[src/rtl/bullet_scheduler.sv]
// -----------------------------------------------------------------------------
// bullet_scheduler
//
// Shares one bullet datapath (plot/erase/move engine) across NUM_SLOTS bullet
// slots. On each frame_tick it services a pending fire request by spawning a
// bullet into the lowest free slot. It then walks every live slot in ascending
// order through erase -> move -> draw, using a start/done handshake with the
// datapath. A slot is retired when its move reports top_reached or collided.
//
// Optional build macro:
//   BULLET_AUTOFIRE_EN - while fire is held, fire_pend is re-armed in every
//                        SPAWN_CHK where the cooldown has expired.
//
// Ports:
//   clk, reset     - system clock, asynchronous active-high reset
//   fire           - fire key level; a rising edge arms a spawn request
//   frame_tick     - one-cycle pulse per frame; starts a scheduling pass
//   dp_start       - one-cycle pulse launching a datapath operation
//   dp_slot, dp_op - slot and operation (00 erase, 01 move, 10 draw, 11 spawn),
//                    stable from the dp_start cycle through the dp_done cycle
//   dp_done        - datapath completion pulse (only honoured in WAIT)
//   top_reached,
//   collided       - move results, sampled only with dp_done of a move
//   active_mask    - bit i set while slot i holds a live bullet
//   busy           - high whenever a scheduling pass is in progress
//   fire_dropped   - pulse: request discarded because every slot was full
//   tick_overrun   - pulse: frame_tick arrived while a pass was running
// -----------------------------------------------------------------------------
module bullet_scheduler #(
  parameter int NUM_SLOTS = 4,
  parameter int SLOT_W    = 2,
  parameter int COOLDOWN  = 8
) (
  input  logic                 clk,
  input  logic                 reset,
  input  logic                 fire,
  input  logic                 frame_tick,
  output logic                 dp_start,
  output logic [SLOT_W-1:0]    dp_slot,
  output logic [1:0]           dp_op,
  input  logic                 dp_done,
  input  logic                 top_reached,
  input  logic                 collided,
  output logic [NUM_SLOTS-1:0] active_mask,
  output logic                 busy,
  output logic                 fire_dropped,
  output logic                 tick_overrun
);

  typedef enum logic [2:0] {
    S_IDLE      = 3'd0,
    S_SPAWN_CHK = 3'd1,
    S_ISSUE     = 3'd2,
    S_WAIT      = 3'd3,
    S_NEXT      = 3'd4
  } state_e;

  localparam logic [1:0] OP_ERASE = 2'b00;
  localparam logic [1:0] OP_MOVE  = 2'b01;
  localparam logic [1:0] OP_DRAW  = 2'b10;
  localparam logic [1:0] OP_SPAWN = 2'b11;

  // The scan counter is one bit wider than a slot index so it can step past
  // the last slot and signal the end of the pass.
  localparam int              SCW           = SLOT_W + 1;
  localparam logic [SCW-1:0]  SLOT_END      = SCW'(NUM_SLOTS);
  localparam logic [SCW-1:0]  SLOT_ONE      = SCW'(1);
  localparam logic [7:0]      COOLDOWN_LOAD = 8'(COOLDOWN);

  state_e                 state_q, state_d;
  logic [SCW-1:0]         slot_q, slot_d;
  logic [1:0]             op_q, op_d;
  logic [NUM_SLOTS-1:0]   active_q, active_d;
  logic                   fire_pend_q, fire_pend_d;
  logic                   fire_prev_q, fire_prev_d;
  logic [7:0]             cooldown_q, cooldown_d;
  logic                   dp_start_q, dp_start_d;
  logic                   busy_q, busy_d;
  logic                   fire_dropped_q, fire_dropped_d;
  logic                   tick_overrun_q, tick_overrun_d;

  logic                   fire_rise_s;
  logic                   auto_s;
  logic                   pend_eff_s;
  logic                   has_free_s;
  logic [SLOT_W-1:0]      free_idx_s;
  logic [SLOT_W-1:0]      slot_idx_s;

  // Lowest-index clear bit of the occupancy mask (only meaningful if one exists).
  function automatic logic [SLOT_W-1:0] lowest_free(input logic [NUM_SLOTS-1:0] m);
    logic [SLOT_W-1:0] idx;
    idx = {SLOT_W{1'b0}};
    for (int i = NUM_SLOTS - 1; i >= 0; i--) begin
      if (!m[i]) idx = SLOT_W'(i);
    end
    return idx;
  endfunction

  assign fire_rise_s = fire & ~fire_prev_q;
  assign has_free_s  = ~(&active_q);
  assign free_idx_s  = lowest_free(active_q);
  assign slot_idx_s  = slot_q[SLOT_W-1:0];

`ifdef BULLET_AUTOFIRE_EN
  assign auto_s = fire & (cooldown_q == 8'd0);
`else
  assign auto_s = 1'b0;
`endif

  // A request that rises in the SPAWN_CHK cycle itself still counts for this frame.
  assign pend_eff_s = fire_pend_q | fire_rise_s | auto_s;

  // Next-state and next-output computation for the scheduler.
  always_comb begin
    state_d        = state_q;
    slot_d         = slot_q;
    op_d           = op_q;
    active_d       = active_q;
    fire_prev_d    = fire;
    fire_pend_d    = fire_pend_q | fire_rise_s;
    fire_dropped_d = 1'b0;
    tick_overrun_d = frame_tick & (state_q != S_IDLE);

    if (frame_tick && (cooldown_q != 8'd0)) begin
      cooldown_d = cooldown_q - 8'd1;
    end else begin
      cooldown_d = cooldown_q;
    end

    case (state_q)
      S_IDLE: begin
        if (frame_tick) begin
          state_d = S_SPAWN_CHK;
        end else begin
          state_d = S_IDLE;
        end
      end

      S_SPAWN_CHK: begin
        if (pend_eff_s && (cooldown_q == 8'd0) && has_free_s) begin
          fire_pend_d = 1'b1;
          slot_d      = {1'b0, free_idx_s};
          op_d        = OP_SPAWN;
          state_d     = S_ISSUE;
        end else begin
          if (pend_eff_s && (cooldown_q == 8'd0)) begin
            fire_dropped_d = 1'b1;
            fire_pend_d    = 1'b0;
          end else begin
            fire_pend_d = fire_pend_q | fire_rise_s;
          end
          slot_d  = {SCW{1'b0}};
          op_d    = OP_ERASE;
          state_d = S_NEXT;
        end
      end

      S_ISSUE: begin
        state_d = S_WAIT;
      end

      S_WAIT: begin
        if (dp_done) begin
          case (op_q)
            OP_SPAWN: begin
              active_d[slot_idx_s] = 1'b1;
              cooldown_d           = COOLDOWN_LOAD;
              // A fresh press landing on this very cycle stays armed.
              fire_pend_d          = fire_rise_s;
              slot_d               = {SCW{1'b0}};
              op_d                 = OP_ERASE;
              state_d              = S_NEXT;
            end
            OP_ERASE: begin
              op_d    = OP_MOVE;
              state_d = S_ISSUE;
            end
            OP_MOVE: begin
              if (top_reached || collided) begin
                active_d[slot_idx_s] = 1'b0;
                slot_d               = slot_q + SLOT_ONE;
                op_d                 = OP_ERASE;
                state_d              = S_NEXT;
              end else begin
                op_d    = OP_DRAW;
                state_d = S_ISSUE;
              end
            end
            OP_DRAW: begin
              slot_d  = slot_q + SLOT_ONE;
              op_d    = OP_ERASE;
              state_d = S_NEXT;
            end
            default: begin
              state_d = S_IDLE;
            end
          endcase
        end else begin
          state_d = S_WAIT;
        end
      end

      S_NEXT: begin
        if (slot_q >= SLOT_END) begin
          state_d = S_IDLE;
        end else if (active_q[slot_idx_s]) begin
          state_d = S_ISSUE;
        end else begin
          slot_d  = slot_q + SLOT_ONE;
          state_d = S_NEXT;
        end
      end

      default: begin
        state_d = S_IDLE;
      end
    endcase

    dp_start_d = (state_d == S_ISSUE);
    busy_d     = (state_d != S_IDLE);
  end

  // State and registered-output flops; reset aborts any operation in flight.
  always_ff @(posedge clk or posedge reset) begin
    if (reset) begin
      state_q        <= S_IDLE;
      slot_q         <= {SCW{1'b0}};
      op_q           <= OP_ERASE;
      active_q       <= {NUM_SLOTS{1'b0}};
      fire_pend_q    <= 1'b0;
      fire_prev_q    <= 1'b0;
      cooldown_q     <= 8'd0;
      dp_start_q     <= 1'b0;
      busy_q         <= 1'b0;
      fire_dropped_q <= 1'b0;
      tick_overrun_q <= 1'b0;
    end else begin
      state_q        <= state_d;
      slot_q         <= slot_d;
      op_q           <= op_d;
      active_q       <= active_d;
      fire_pend_q    <= fire_pend_d;
      fire_prev_q    <= fire_prev_d;
      cooldown_q     <= cooldown_d;
      dp_start_q     <= dp_start_d;
      busy_q         <= busy_d;
      fire_dropped_q <= fire_dropped_d;
      tick_overrun_q <= tick_overrun_d;
    end
  end

  assign dp_start     = dp_start_q;
  assign dp_slot      = slot_idx_s;
  assign dp_op        = op_q;
  assign active_mask  = active_q;
  assign busy         = busy_q;
  assign fire_dropped = fire_dropped_q;
  assign tick_overrun = tick_overrun_q;

endmodule

[config.mk]
export PLATFORM = asap7
export DESIGN_NAME = bullet_scheduler
export DESIGN_NICKNAME = d
export VERILOG_FILES = /design/src/rtl/bullet_scheduler.sv
export SDC_FILE = /design/constraint.sdc
export NUM_CORES = 1
export LEC_CHECK = 0
export ABC_AREA = 1
export ABC_CLOCK_PERIOD_IN_PS = 200
export BUFFER_PORTS_ARGS = -buffer_cell BUFx2_ASAP7_75t_R
export CAP_MARGIN = 20
export CORE_AREA = 1 1 8.2 8.4
export CORNER = BC
export DETAILED_ROUTE_END_ITERATION = 12
export DIE_AREA = 0 0 9.2 9.4
export PLACE_DENSITY = 0.75
export SLEW_MARGIN = 40
export SYNTH_ARGS = -nofsm -noshare
export SYNTH_HDL_FRONTEND = slang
export SYNTH_SLANG_ARGS = --single-unit
[constraint.sdc]
# times in ps, capacitances in fF
create_clock -name clk -period 200 [get_ports clk]
set_clock_uncertainty 15 [all_clocks]
set_input_delay 30 -clock clk [delete_from_list [all_inputs] [get_ports clk]]
set_output_delay 30 -clock clk [all_outputs]
set_load 2 [all_outputs]
# Word-level counts from Yosys, hierarchy flattened
# Index checks and enable logic that the tools add are counted.
# W data, S select, Z words.
[word_totals]
register_bits = 26
wordCells = 99
[classes]
addsub = 2
order_cmp = 3
n_eq_ne = 14
mux = 42
bitwise_logic = 8
n_reduce_logical = 19
[ops]
columns = ["op", "count"]
rows = [
  ["$mux W8", 4],
  ["$mux W3", 9],
  ["$pmux W3 S3", 3],
  ["$mux W2", 8],
  ["$pmux W3 S5", 1],
  ["$mux W1", 10],
  ["$eq A3 B2 Y1 const B", 3],
  ["$reduce_bool A3 Y1", 3],
  ["$logic_not A8 Y1", 1],
  ["$ne A2 B2 Y1 const B", 4],
  ["$pmux W4 S2", 1],
  ["$reduce_and A4 Y1", 2],
  ["$reduce_bool A8 Y1", 1],
  ["$sub A8 B1 Y8 const B", 1],
  ["$pmux W2 S3", 1],
  ["$reduce_and A6 Y1", 1],
  ["$and A4 B4 Y4", 1],
  ["$eq A2 B2 Y1 const B", 2],
  ["$logic_and A1 B1 Y1", 4],
  ["$mux W4", 1],
  ["$ne A4 B1 Y1 const B", 1],
  ["$not A4 Y4", 1],
  ["$or A4 B4 Y4", 1],
  ["$pmux W2 S2", 1],
  ["20 further kinds", 23],
]

# Longest topological paths before layout
# Gate-level depths: netlist of run 1.
[depth]
depth_word = 8
depth_mapped = 9
depth_no_buf = 8

# Worst setup path before layout of run 1
# Ideal clock, no wire load.
[synth_path]
path_kind = "register -> register"
startpoint = "reg state_q[2]"
endpoint = "reg busy_q (netlist: busy)"
t_arrival_ps = 161.8
t_required_ps = 170.0
slack_ps = 8.3
stages_incl_launch_ff = 9
path_buffers = 0
synth_period_minus_slack_ps = 191.7
path_cell_list = "DFFASRHQNx1 > INVx2 > AND3x4 > NAND2x2 > INVx1 > NAND2x2 > NAND2x2 > NOR2x2 > NAND2x2"
[synth_via]
elab_chain_len = 3
[synth_rtl]
columns = ["item", "line", "text"]
rows = [
  ["start, declared", "70", "state_e state_q, state_d;"],
  ["start signal, assigned", "238", "state_q <= state_d;"],
  ["$eq A3 B3 Y1 (tied with other cells)", "130", "case (state_q)"],
  ["$pmux W3 S5 *", "130", ""],
  ["$reduce_bool A3 Y1 *", "220", "busy_d = (state_d != S_IDLE);"],
  ["named net busy_d", "78", "logic busy_q, busy_d;"],
  ["end signal, assigned", "246", "busy_q <= busy_d;"],
  ["end, declared", "78", ""],
]
# The timed path passes the listed nets; every way through them passes the cells marked *.
# A chain may end at the register's enable or synchronous reset.

# Worst setup path after layout of run 1
[layout_path]
startpoint = "reg slot_q[1]"
endpoint = "out dp_slot[1]"
[layout_lines]
columns = ["item", "line", "text"]
rows = [
  ["start, declared", "71", "logic [SCW-1:0] slot_q, slot_d;"],
  ["start signal, assigned", "227", "slot_q <= {SCW{1'b0}};"],
  ["start signal, assigned", "239", "slot_q <= slot_d;"],
  ["end, declared", "39", "output logic [SLOT_W-1:0] dp_slot,"],
]
# No word-level cell between the ends.

==> metrics.yaml, run 1 <==
period_minus_slack_ps: 193.1
rrSetupSlack_ps: 8
synth_most_common_cell: "INVx1"
cp.required_ps: 155
p_total_uw: 968.1
clkSlewWorstSetupHoldPaths_ps: 33
clockBufferDepth: 2
grt_pass1_vias: 1754
grt_first_pass_wirelength_um: 750
num_antenna_cells: 0
h-tree-depth: 1
grt_max_degree: 27
cts-root-buf: "BUFx2"
setup_slack_ps: 6.936
top_usage_layer: "M2"
cts_made_buffers: 3
end_kind: "primary output"
yosysSeqAreaShare_pct: 35.94
tns_ps: 0
drv_slew: 0
yosys-top-cells-count: "INVx1, DFFASRHQNx1, AOI21x1"
ys_types: 30
gp_congestion: 0.5382
finish.net_count: 276
cts_tree: "done"
worstSetupPathType: "reg2out"
drtPass1Iterations: 3
fp.dieH_um: 9.400
setup_violations: 0
avgSynthCellArea_um2: 0.1306
crit_fanout: 4
place_ws_ps: 7.390
rows: 27
ys_ff_latch: 26
m4_usage_pct: 1.164
hold_class: "in2reg"
ant_nets: 0
netlist_area_um2: 27.43
reg2reg_to: "busy$_DFF_PP0_"
ys.flop_type: "DFFASRHQNx1"
status: "finished clean"
place.detailed.hpwl_um: 358.1
start_util_pct: 52.78
synth_top_area_share_pct: 35.94
leakage_nw: 17.34
ff2ff_path_depth: 8
powerDensity_nw_per_um2: 29620
io_pins: 19
max_slew_margin_pct: 81.72
cp.arrival_ps: 148
drc: 0
syn_inst: 210
ir_drop_mv: 5.804
yosys_warnings: 1
track_usage_pct: 6.728
numPortBuffers: 18
drive_gt1_share_pct: 33.96
cts_sinks: 26
grt_util_m2_pct: 14.91
hold_path_startpoint: "frame_tick"
core_area_um2: 51.96
r2r-start: "state_q[0]$_DFF_PP0_"
start_kind: "flop"
maxCapViolations: 0
finalHoldViolCount: 0
die_area_um2: 86.48
drt-initial-drc-count: 14
grt-ovfl-total: 0
vias: 1796
post_drt_via_cell_ratio: 5.578
syn2layout_area_growth_pct: 19.19
worst_slew_pin_slew_ps: 58.51
rsz0062_at_grt: "false"
whs_endpoint: "tick_overrun$_DFF_PP0_"
netlist_top_cells_area: "DFFASRHQNx1, AOI21x1, NAND2x2, NOR2x1, OAI21x1"
utilization_pct: 62.91
wl_per_cell_um: 1.357
hold_ws_ps: 3.193
clock_latency_ps: 39
m3_usage_pct: 14.03
synthArstFlopShare_pct: 100.0
die_w_um: 9.200
hold_depth: 4
routed_wirelength_um: 437
fin_crit_sh_pct: 96.53
fmax_mhz: 5180
synth_largest_area_cell: "DFFASRHQNx1"
## repair_timing
item | in CTS | in global routing
gates resized for setup | 0 | 2
endpoints found under the hold margin | 29 | 0
endpoints found under the setup margin | 1 | 12
cloned | 0 | 0
hold buffers | 5 | 0
setup buffers | 1 | 2
## final cells by class
| type | instances | area [um2] |
|---|---|---|
| Timing Repair Buffer | 35 | 2.843 |
| Sequential cell | 26 | 9.856 |
| Clock inverter | 1 | 0.07290 |
| Clock buffer | 3 | 0.2187 |
| Multi-Input combinational cell | 133 | 14.86 |
| Tie cell | 26 | 1.137 |
| Fill cell | 302 | 19.27 |
| Tap cell | 54 | 1.575 |
| Inverter | 44 | 2.129 |
## kinds of logic after synthesis
group / after synthesis / synth area share (%)
compound gates: 46 / 18.87
xor+xnor: 1 / 0.5848
buf+inv: 50 / 9.995
flops: 26 / 35.94
other cells: 1 / 0.1595
simple gates: 86 / 34.45
## critical path, cell delays in order (launching register included)
cell and delay [ps]:
DFFASRHQNx1 62, INVx2 13, BUFx3 18, BUFx2 16
## per-stage QoR
stage          cells  area [um2]
2_1_floorplan    235       28.52
3_3_place_gp     310       31.58
3_5_place_dp     310       31.58
4_1_cts          320       32.38
5_1_grt          322       32.69
6_report         322       32.69
## sequential cells by signal, indices dropped and copies added (netlist names), 2 cells and up
name,flops
cooldown_q,8
active_mask,4
slot_q,3
state_q,3
dp_op,2
## how the worst max path moves through the flow
| stage | slack (ps) | endpoint | start |
|---|---|---|---|
| finish | 7 | dp_slot[1] | slot_q[1]$_DFFE_PP0P_ |
| global route | 0.9 | dp_slot[1] | slot_q[1]$_DFFE_PP0P_ |
| CTS | 4 | busy$_DFF_PP0_ | state_q[2]$_DFF_PP0_ |
| detailed placement | 7 | busy$_DFF_PP0_ | state_q[2]$_DFF_PP0_ |
| global placement | 11 | cooldown_q[4]$_DFF_PP0_ | state_q[2]$_DFF_PP0_ |
| floorplan | 8 | busy$_DFF_PP0_ | state_q[2]$_DFF_PP0_ |
## power by group
group	total (mW)	switching [mW]	internal, mW
Clock	0.0876	0.0639	0.0237
Sequential	0.317	0.0700	0.247
Combinational	0.564	0.337	0.227
## layout by cell type, fill, tap and decap left out, drive strengths merged, types with 2 or more instances in the layout
master / synthesis / layout
AND4: 2 / 2
OA21: 3 / 3
NAND2: 31 / 31
AND2: 12 / 12
NOR2: 26 / 26
AND3: 4 / 4
DFFASRHQN: 26 / 26
AOI21: 21 / 21
TIEHI: 1 / 26
NOR3: 2 / 2
AO21: 6 / 6
NAND3: 4 / 4
OAI21: 14 / 14
INV: 44 / 45
OR4: 4 / 4
BUF: 6 / 38
## layer usage
layer	vias to the layer above	wire length, um
M7	-	0
M6	0	0
M5	0	14
M4	17	22
M3	56	223
M2	985	177
M1	738	-
No activity file was read; power rests on OpenSTA's default activity.
==> run 2, diff against run 1 <==
--- a/config.mk
+++ b/config.mk
@@ -13,6 +13,7 @@
 export CORNER = BC
 export DETAILED_ROUTE_END_ITERATION = 12
 export DIE_AREA = 0 0 9.2 9.4
+export GPL_TIMING_DRIVEN = 0
 export PLACE_DENSITY = 0.75
 export SLEW_MARGIN = 40
 export SYNTH_ARGS = -nofsm -noshare
==> run 2 against run 1 <==
Effect of this change: global-route usage decreased by 0.12 points; core utilization decreased by 0.36 points; setup slack got worse by 1.7 ps; sequential power decreased by 4%; fmax decreased by 0.89%; cell area decreased by 0.58%; die area unchanged; sequential share of layout area increased by 0.18 points; combinational power increased by 2%; clock power about the same; critical path type is now reg2reg; largest cell class unchanged; highest routed layer unchanged.
==> metrics.yaml, run 2 (synthesis results as in run 1) <==
grt_max_degree: 27  # unchanged
io_pins: 19  # unchanged
start_util_pct: 52.78  # unchanged
clkSlewWorstSetupHoldPaths_ps: 36  # +2 ps
cts_made_buffers: 3  # unchanged
top_usage_layer: "M2"
finish.net_count: 274  # -0.72%
grt_util_m2_pct: 15.38  # +0.48 points
track_usage_pct: 6.603  # -0.12 points
core_area_um2: 51.96  # unchanged
period_minus_slack_ps: 194.8  # +1.743 ps
post_drt_via_cell_ratio: 5.578  # about the same
leakage_nw: 17.08  # -1.5%
fp.dieH_um: 9.400  # unchanged
num_antenna_cells: 0  # unchanged
critPathLaunch: "state_q[2]$_DFF_PP0_"
cts_tree: "done"
numPortBuffers: 18  # unchanged
tns_ps: 0  # unchanged
m4_usage_pct: 1.118  # -0.047 points
cts_sinks: 26  # unchanged
p_int_uw: 499.0  # +0.41%
drt-initial-drc-count: 10  # -4
routed_wirelength_um: 416  # -4.8%
clockBufferDepth: 2  # unchanged
fin_crit_sh_pct: 97.40  # +0.87 points
worstSetupPathType: "reg2reg"
power.switching_uw: 469.9  # -0.26%
grt_first_pass_wirelength_um: 739  # -1.5%
p_clk_share_pct: 9.1  # about the same
h-tree-depth: 1  # unchanged
die_w_um: 9.200  # unchanged
hold_class: "in2reg"
clock_latency_ps: 40  # about the same
num-fill-cells: 306  # +1.3%
top_register: "cooldown_q"
worst_slew_pin_slew_ps: 162.8  # +104.3 ps
setup_slack_ps: 5.193  # -1.743 ps
cp.required_ps: 216  # +61 ps
drtPass1Iterations: 2  # -1
cp.arrival_ps: 211  # +63 ps
place.detailed.hpwl_um: 335.8  # -6.2%
rrSetupSlack_ps: 5  # -3 ps
vias: 1785  # -0.61%
crit_fanout: 7  # +3
m3_usage_pct: 13.16  # -0.88 points
grt-ovfl-total: 0  # unchanged
syn2layout_area_growth_pct: 18.50
r2r-start: "state_q[2]$_DFF_PP0_"
maxCapViolations: 0  # unchanged
layout_commonest_cell: "INVx1"
status: "finished clean"
finalHoldViolCount: 0  # unchanged
place_ws_ps: -0.6907  # -8.081 ps
wl_per_cell_um: 1.300  # -4.2%
pwr-share-seq_pct: 31.5  # -1.2 points
start_kind: "flop"
layout_common_cells: "INVx1, BUFx2, DFFASRHQNx1, TIEHIx1, AOI21x1"
combPwrFrac_pct: 59.4  # +1.2 points
dp_cells: 307  # -0.97%
fmax_mhz: 5133  # -0.89%
grt_pass1_vias: 1719  # -2.0%
cts-root-buf: "BUFx2"
ff2ff_path_depth: 7  # -1
drv_slew: 0  # unchanged
ant_nets: 0  # unchanged
gp_congestion: 0.5306  # -1.4%
swShare_pct: 48.50  # -0.17 points
ir_drop_mv: 5.869  # +1.1%
largest_reg_flops: 8  # unchanged
hold_path_startpoint: "frame_tick"
stdcell_count: 320  # -0.62%
powerDensity_nw_per_um2: 29810  # +0.67%
die_area_um2: 86.48  # unchanged
utilization_pct: 62.54  # -0.36 points
whs_endpoint: "tick_overrun$_DFF_PP0_"
hold_depth: 4  # unchanged
rows: 27  # unchanged
drc: 0  # unchanged
setup_violations: 0  # unchanged
drive_gt1_share_pct: 33.08  # -0.87 points
end_kind: "flop"
reg2reg_to: "cooldown_q[4]$_DFF_PP0_"
max_slew_margin_pct: 49.13  # -33 points
-- run 2: metrics by stage --
stage                     hold slack (ps)  area, um2  power [mW]
after floorplan                     5.028      28.52      0.7883
after global placement              17.06      31.41      0.8517
after detailed placement            17.22      31.41      0.8558
after CTS                           3.388      32.08      0.9479
after global routing                4.735      32.50       1.007
final                               3.879      32.50      0.9689
-- run 2: layout make-up --
class	instances	area (um2)	share of cell area, %
Buffer	6	0.6124	1.884
Clock buffer	3	0.2187	0.6729
Clock inverter	1	0.07290	0.2243
Inverter	44	2.143	6.595
Multi-Input combinational cell	133	14.78	45.49
Sequential cell	26	9.856	30.33
Tap cell	54	1.575	4.845
Tie cell	26	1.137	3.499
Timing Repair Buffer	27	2.100	6.460
-- run 2: worst max path at each step --
stage / end / slack (ps) / cells past startpoint
final: cooldown_q[4]$_DFF_PP0_ / 5 / 7
after global routing: cooldown_q[7]$_DFF_PP0_ / -0.5 / 7
after global placement: cooldown_q[4]$_DFF_PP0_ / -0.3 / 7
after detailed placement: cooldown_q[4]$_DFF_PP0_ / -0.7 / 7
after floorplan: busy$_DFF_PP0_ / 8 / 8
after CTS: dp_slot[1] / 0.7 / 3
-- run 2: power by group through the flow --
stage	combinational (mW)	sequential [mW]	clock, mW
6_report	0.576	0.305	0.0877
5_1_grt	0.605	0.309	0.0942
4_1_cts	0.546	0.313	0.0892
3_5_place_dp	0.535	0.321	0
3_3_place_gp	0.532	0.320	0
2_1_floorplan	0.474	0.315	0
-- run 2: what timing repair did --
action | in CTS | in global routing
setup buffers | 1 | 4
pin swaps | 0 | 5
endpoints found under the hold margin | 3 | 0
gates resized for setup | 0 | 1
hold buffers | 4 | 0
setup endpoints to repair | 8 | 12
-- run 2: routing by layer --
layer	share of wire (%)	wire, um
M2	42	173
M3	49	205
M4	5.0	21
M5	3.4	14
M6	0	0
M7	0	0
-- run 2: critical path, cell delays in order, from the launching register on --
cell and delay [ps]:
DFFASRHQNx1 59, INVx2 16, NOR2x1 16, NAND2x2 15
INVx1 13, AND2x4 21, INVx2 11, OA21x2 17
==> run 3, diff against run 2 <==
--- a/config.mk
+++ b/config.mk
@@ -9,12 +9,12 @@
 export ABC_CLOCK_PERIOD_IN_PS = 200
 export BUFFER_PORTS_ARGS = -buffer_cell BUFx2_ASAP7_75t_R
 export CAP_MARGIN = 20
-export CORE_AREA = 1 1 8.2 8.4
+export CORE_AREA = 1 1 7.9 8.1
 export CORNER = BC
 export DETAILED_ROUTE_END_ITERATION = 12
-export DIE_AREA = 0 0 9.2 9.4
+export DIE_AREA = 0 0 8.9 9.1
 export GPL_TIMING_DRIVEN = 0
-export PLACE_DENSITY = 0.75
+export PLACE_DENSITY = 0.8
 export SLEW_MARGIN = 40
 export SYNTH_ARGS = -nofsm -noshare
 export SYNTH_HDL_FRONTEND = slang
==> run 3 against run 2 <==
Effect of this change: core utilization is 6.1 points higher; setup slack worse by 0.85 ps; sequential power increased by 2%; via count up 2.0%; critical path depth increased by 1; global-route usage up 0.39 points; largest power group unchanged; sequential share of layout area fell by 0.51 points; hold slack gained 0.60 ps; first-iteration DRC count grew to 5.4 times the previous value; wire length increased by 1.2%; combinational power is 1% higher; cell count is 1.6% higher.
==> metrics.yaml, run 3 (synthesis results as in run 1) <==
powerDensity_nw_per_um2: 29620  # -0.64%
worst_path_largest_cell_delay_ps: 61  # +2 ps
routed_wirelength_um: 421  # +1.2%
drive_gt1_share_pct: 35.16  # +2.1 points
leakage_nw: 17.87  # +4.6%
wl_m2_um: 170  # -1.7%
rows: 26  # -3.7%
period_minus_slack_ps: 195.7  # +0.8504 ps
num_antenna_cells: 0  # unchanged
fmax_mhz: 5111  # -0.43%
start_util_pct: 56.97  # +4.2 points
rsz0062_at_grt: "false"
gp_congestion: 0.5099  # -3.9%
cp.required_ps: 214  # -2 ps
crit_path_cell_trace: "INVx2, AND3x4, NAND2x2, INVx2, NAND2x2, NAND2x2, NOR2x2, NAND2x2"
maxCapViolations: 0  # unchanged
crit_fanout: 4  # -3
track_usage_pct: 6.992  # +0.39 points
worst_slew_pin_slew_ps: 160.2  # -2.543 ps
layout_commonest_cell: "INVx1"
cts_sinks: 26  # unchanged
cts_made_buffers: 3  # unchanged
fin_crit_sh_pct: 97.83  # +0.43 points
setup_violations: 0  # unchanged
place_ws_ps: 0.4486  # +1.139 ps
drv_slew: 0  # unchanged
m4_length_um: 25  # +19%
combPwrFrac_pct: 59.5  # about the same
swShare_pct: 48.47  # about the same
cp.arrival_ps: 209  # -2 ps
fp.dieH_um: 9.100  # -3.2%
finalHoldViolCount: 0  # unchanged
setup_slack_ps: 4.343  # -0.8504 ps
place.detailed.hpwl_um: 338.5  # +0.80%
finish.net_count: 281  # +2.6%
core_area_um2: 48.14  # -7.4%
postLayoutCellArea_um2: 33.05  # +1.7%
post_drt_via_cell_ratio: 5.603  # +0.45%
clock_latency_ps: 39  # -2 ps
slowest_stage: "DFFASRHQNx1"
hold_class: "in2reg"
drc: 0  # unchanged
status: "finished clean"
largest_reg_flops: 8  # unchanged
die_area_um2: 80.99  # -6.3%
layout_common_cells: "INVx1, BUFx2, DFFASRHQNx1, TIEHIx1, AOI21x1"
grt_max_degree: 27  # unchanged
cts-root-buf: "BUFx2"
crit_path_frequent_cell: "NAND2x2"
syn2layout_area_growth_pct: 20.52
grt_pass1_vias: 1656  # -3.7%
grt-ovfl-total: 0  # unchanged
cts_tree: "done"
end_kind: "flop"
numPortBuffers: 18  # unchanged
p_int_uw: 504.6  # +1.1%
io_pins: 19  # unchanged
top_register: "cooldown_q"
drt-initial-drc-count: 54  # +44
die_w_um: 8.900  # -3.3%
top_layer_used: "M5"
clockBufferDepth: 2  # unchanged
post_dp_cell_area_um2: 31.35  # -0.19%
ant_nets: 0  # unchanged
grt_first_pass_wirelength_um: 713  # -3.5%
max_slew_margin_pct: 49.93  # +0.79 points
drtPass1Iterations: 2  # unchanged
tns_ps: 0  # unchanged
p_clk_share_pct: 8.8  # -0.3 points
pwr-share-seq_pct: 31.7  # +0.2 points
ir_drop_mv: 6.438  # +9.7%
start_kind: "flop"
wl_per_cell_um: 1.295  # -0.36%
worstSetupPathType: "reg2reg"
h-tree-depth: 1  # unchanged
clkSlewWorstSetupHoldPaths_ps: 34  # -2 ps
vias: 1821  # +2.0%
power.switching_uw: 474.6  # +0.99%
wl_m3_um: 207  # +0.98%
## run 3: per-layer routing
| metal | track usage, % | vias up |
|---|---|---|
| M7 | 0 | - |
| M2 | 16.06 | 994 |
| M3 | 13.84 | 64 |
| M5 | 2.381 | 0 |
| M1 | - | 748 |
| M6 | 0 | 0 |
| M4 | 1.799 | 15 |
## run 3: layout make-up
type | instances | area [um2]
timing repair buffer | 34 | 2.654
tie | 26 | 1.137
fill | 263 | 15.09
clock buffer | 3 | 0.2187
multi-input combinational | 133 | 14.84
sequential | 26 | 9.856
buffer | 6 | 0.6124
clock inverter | 1 | 0.07290
tap | 52 | 1.516
inverter | 44 | 2.143
## run 3: metrics by stage
step	std cells	util (%)	hold slack, ps	total power, mW
4_1_cts	314	66.51	3.920	0.9449
5_1_grt	325	68.66	4.492	1.017
6_report	325	68.66	4.483	0.9792
3_3_place_gp	305	65.11	17.10	0.8490
3_5_place_dp	305	65.11	17.67	0.8539
2_1_floorplan	235	-	5.028	0.7883
## run 3: timing repair
action	4_1_cts	5_1_grt
endpoints found under the setup margin	7	15
setup buffers	1	11
pin swaps	0	4
endpoints found under the hold margin	3	0
gates resized for setup	0	2
hold buffers	4	0
## run 3: power groups by stage
stage	Sequential (mW)	Clock [mW]	Combinational [mW]
finish	0.310	0.0865	0.582
global route	0.315	0.0928	0.609
CTS	0.313	0.0879	0.544
detailed placement	0.320	0	0.534
global placement	0.320	0	0.529
floorplan	0.315	0	0.474
## run 3: critical path: cells and delay by family, from the launching register on
kind          cells  cell delay, ps
buf+inv           2              28
flops             1              61
simple gates      6              79
## run 3: worst paths after layout
path                                    startpoint                          to  slack (ps)  cells past startpoint
setup reg to reg              state_q[2]$_DFF_PP0_              busy$_DFF_PP0_           4                      8
hold / removal                          frame_tick      tick_overrun$_DFF_PP0_           4                      4
hold reg to reg            cooldown_q[3]$_DFF_PP0_     cooldown_q[3]$_DFF_PP0_          33                      2
max in group asynchronous                    reset       fire_prev_q$_DFF_PP0_         132                      2
min in group asynchronous                    reset  active_mask[1]$_DFFE_PP0P_          12                      2
setup / recovery              state_q[2]$_DFF_PP0_              busy$_DFF_PP0_           4                      8
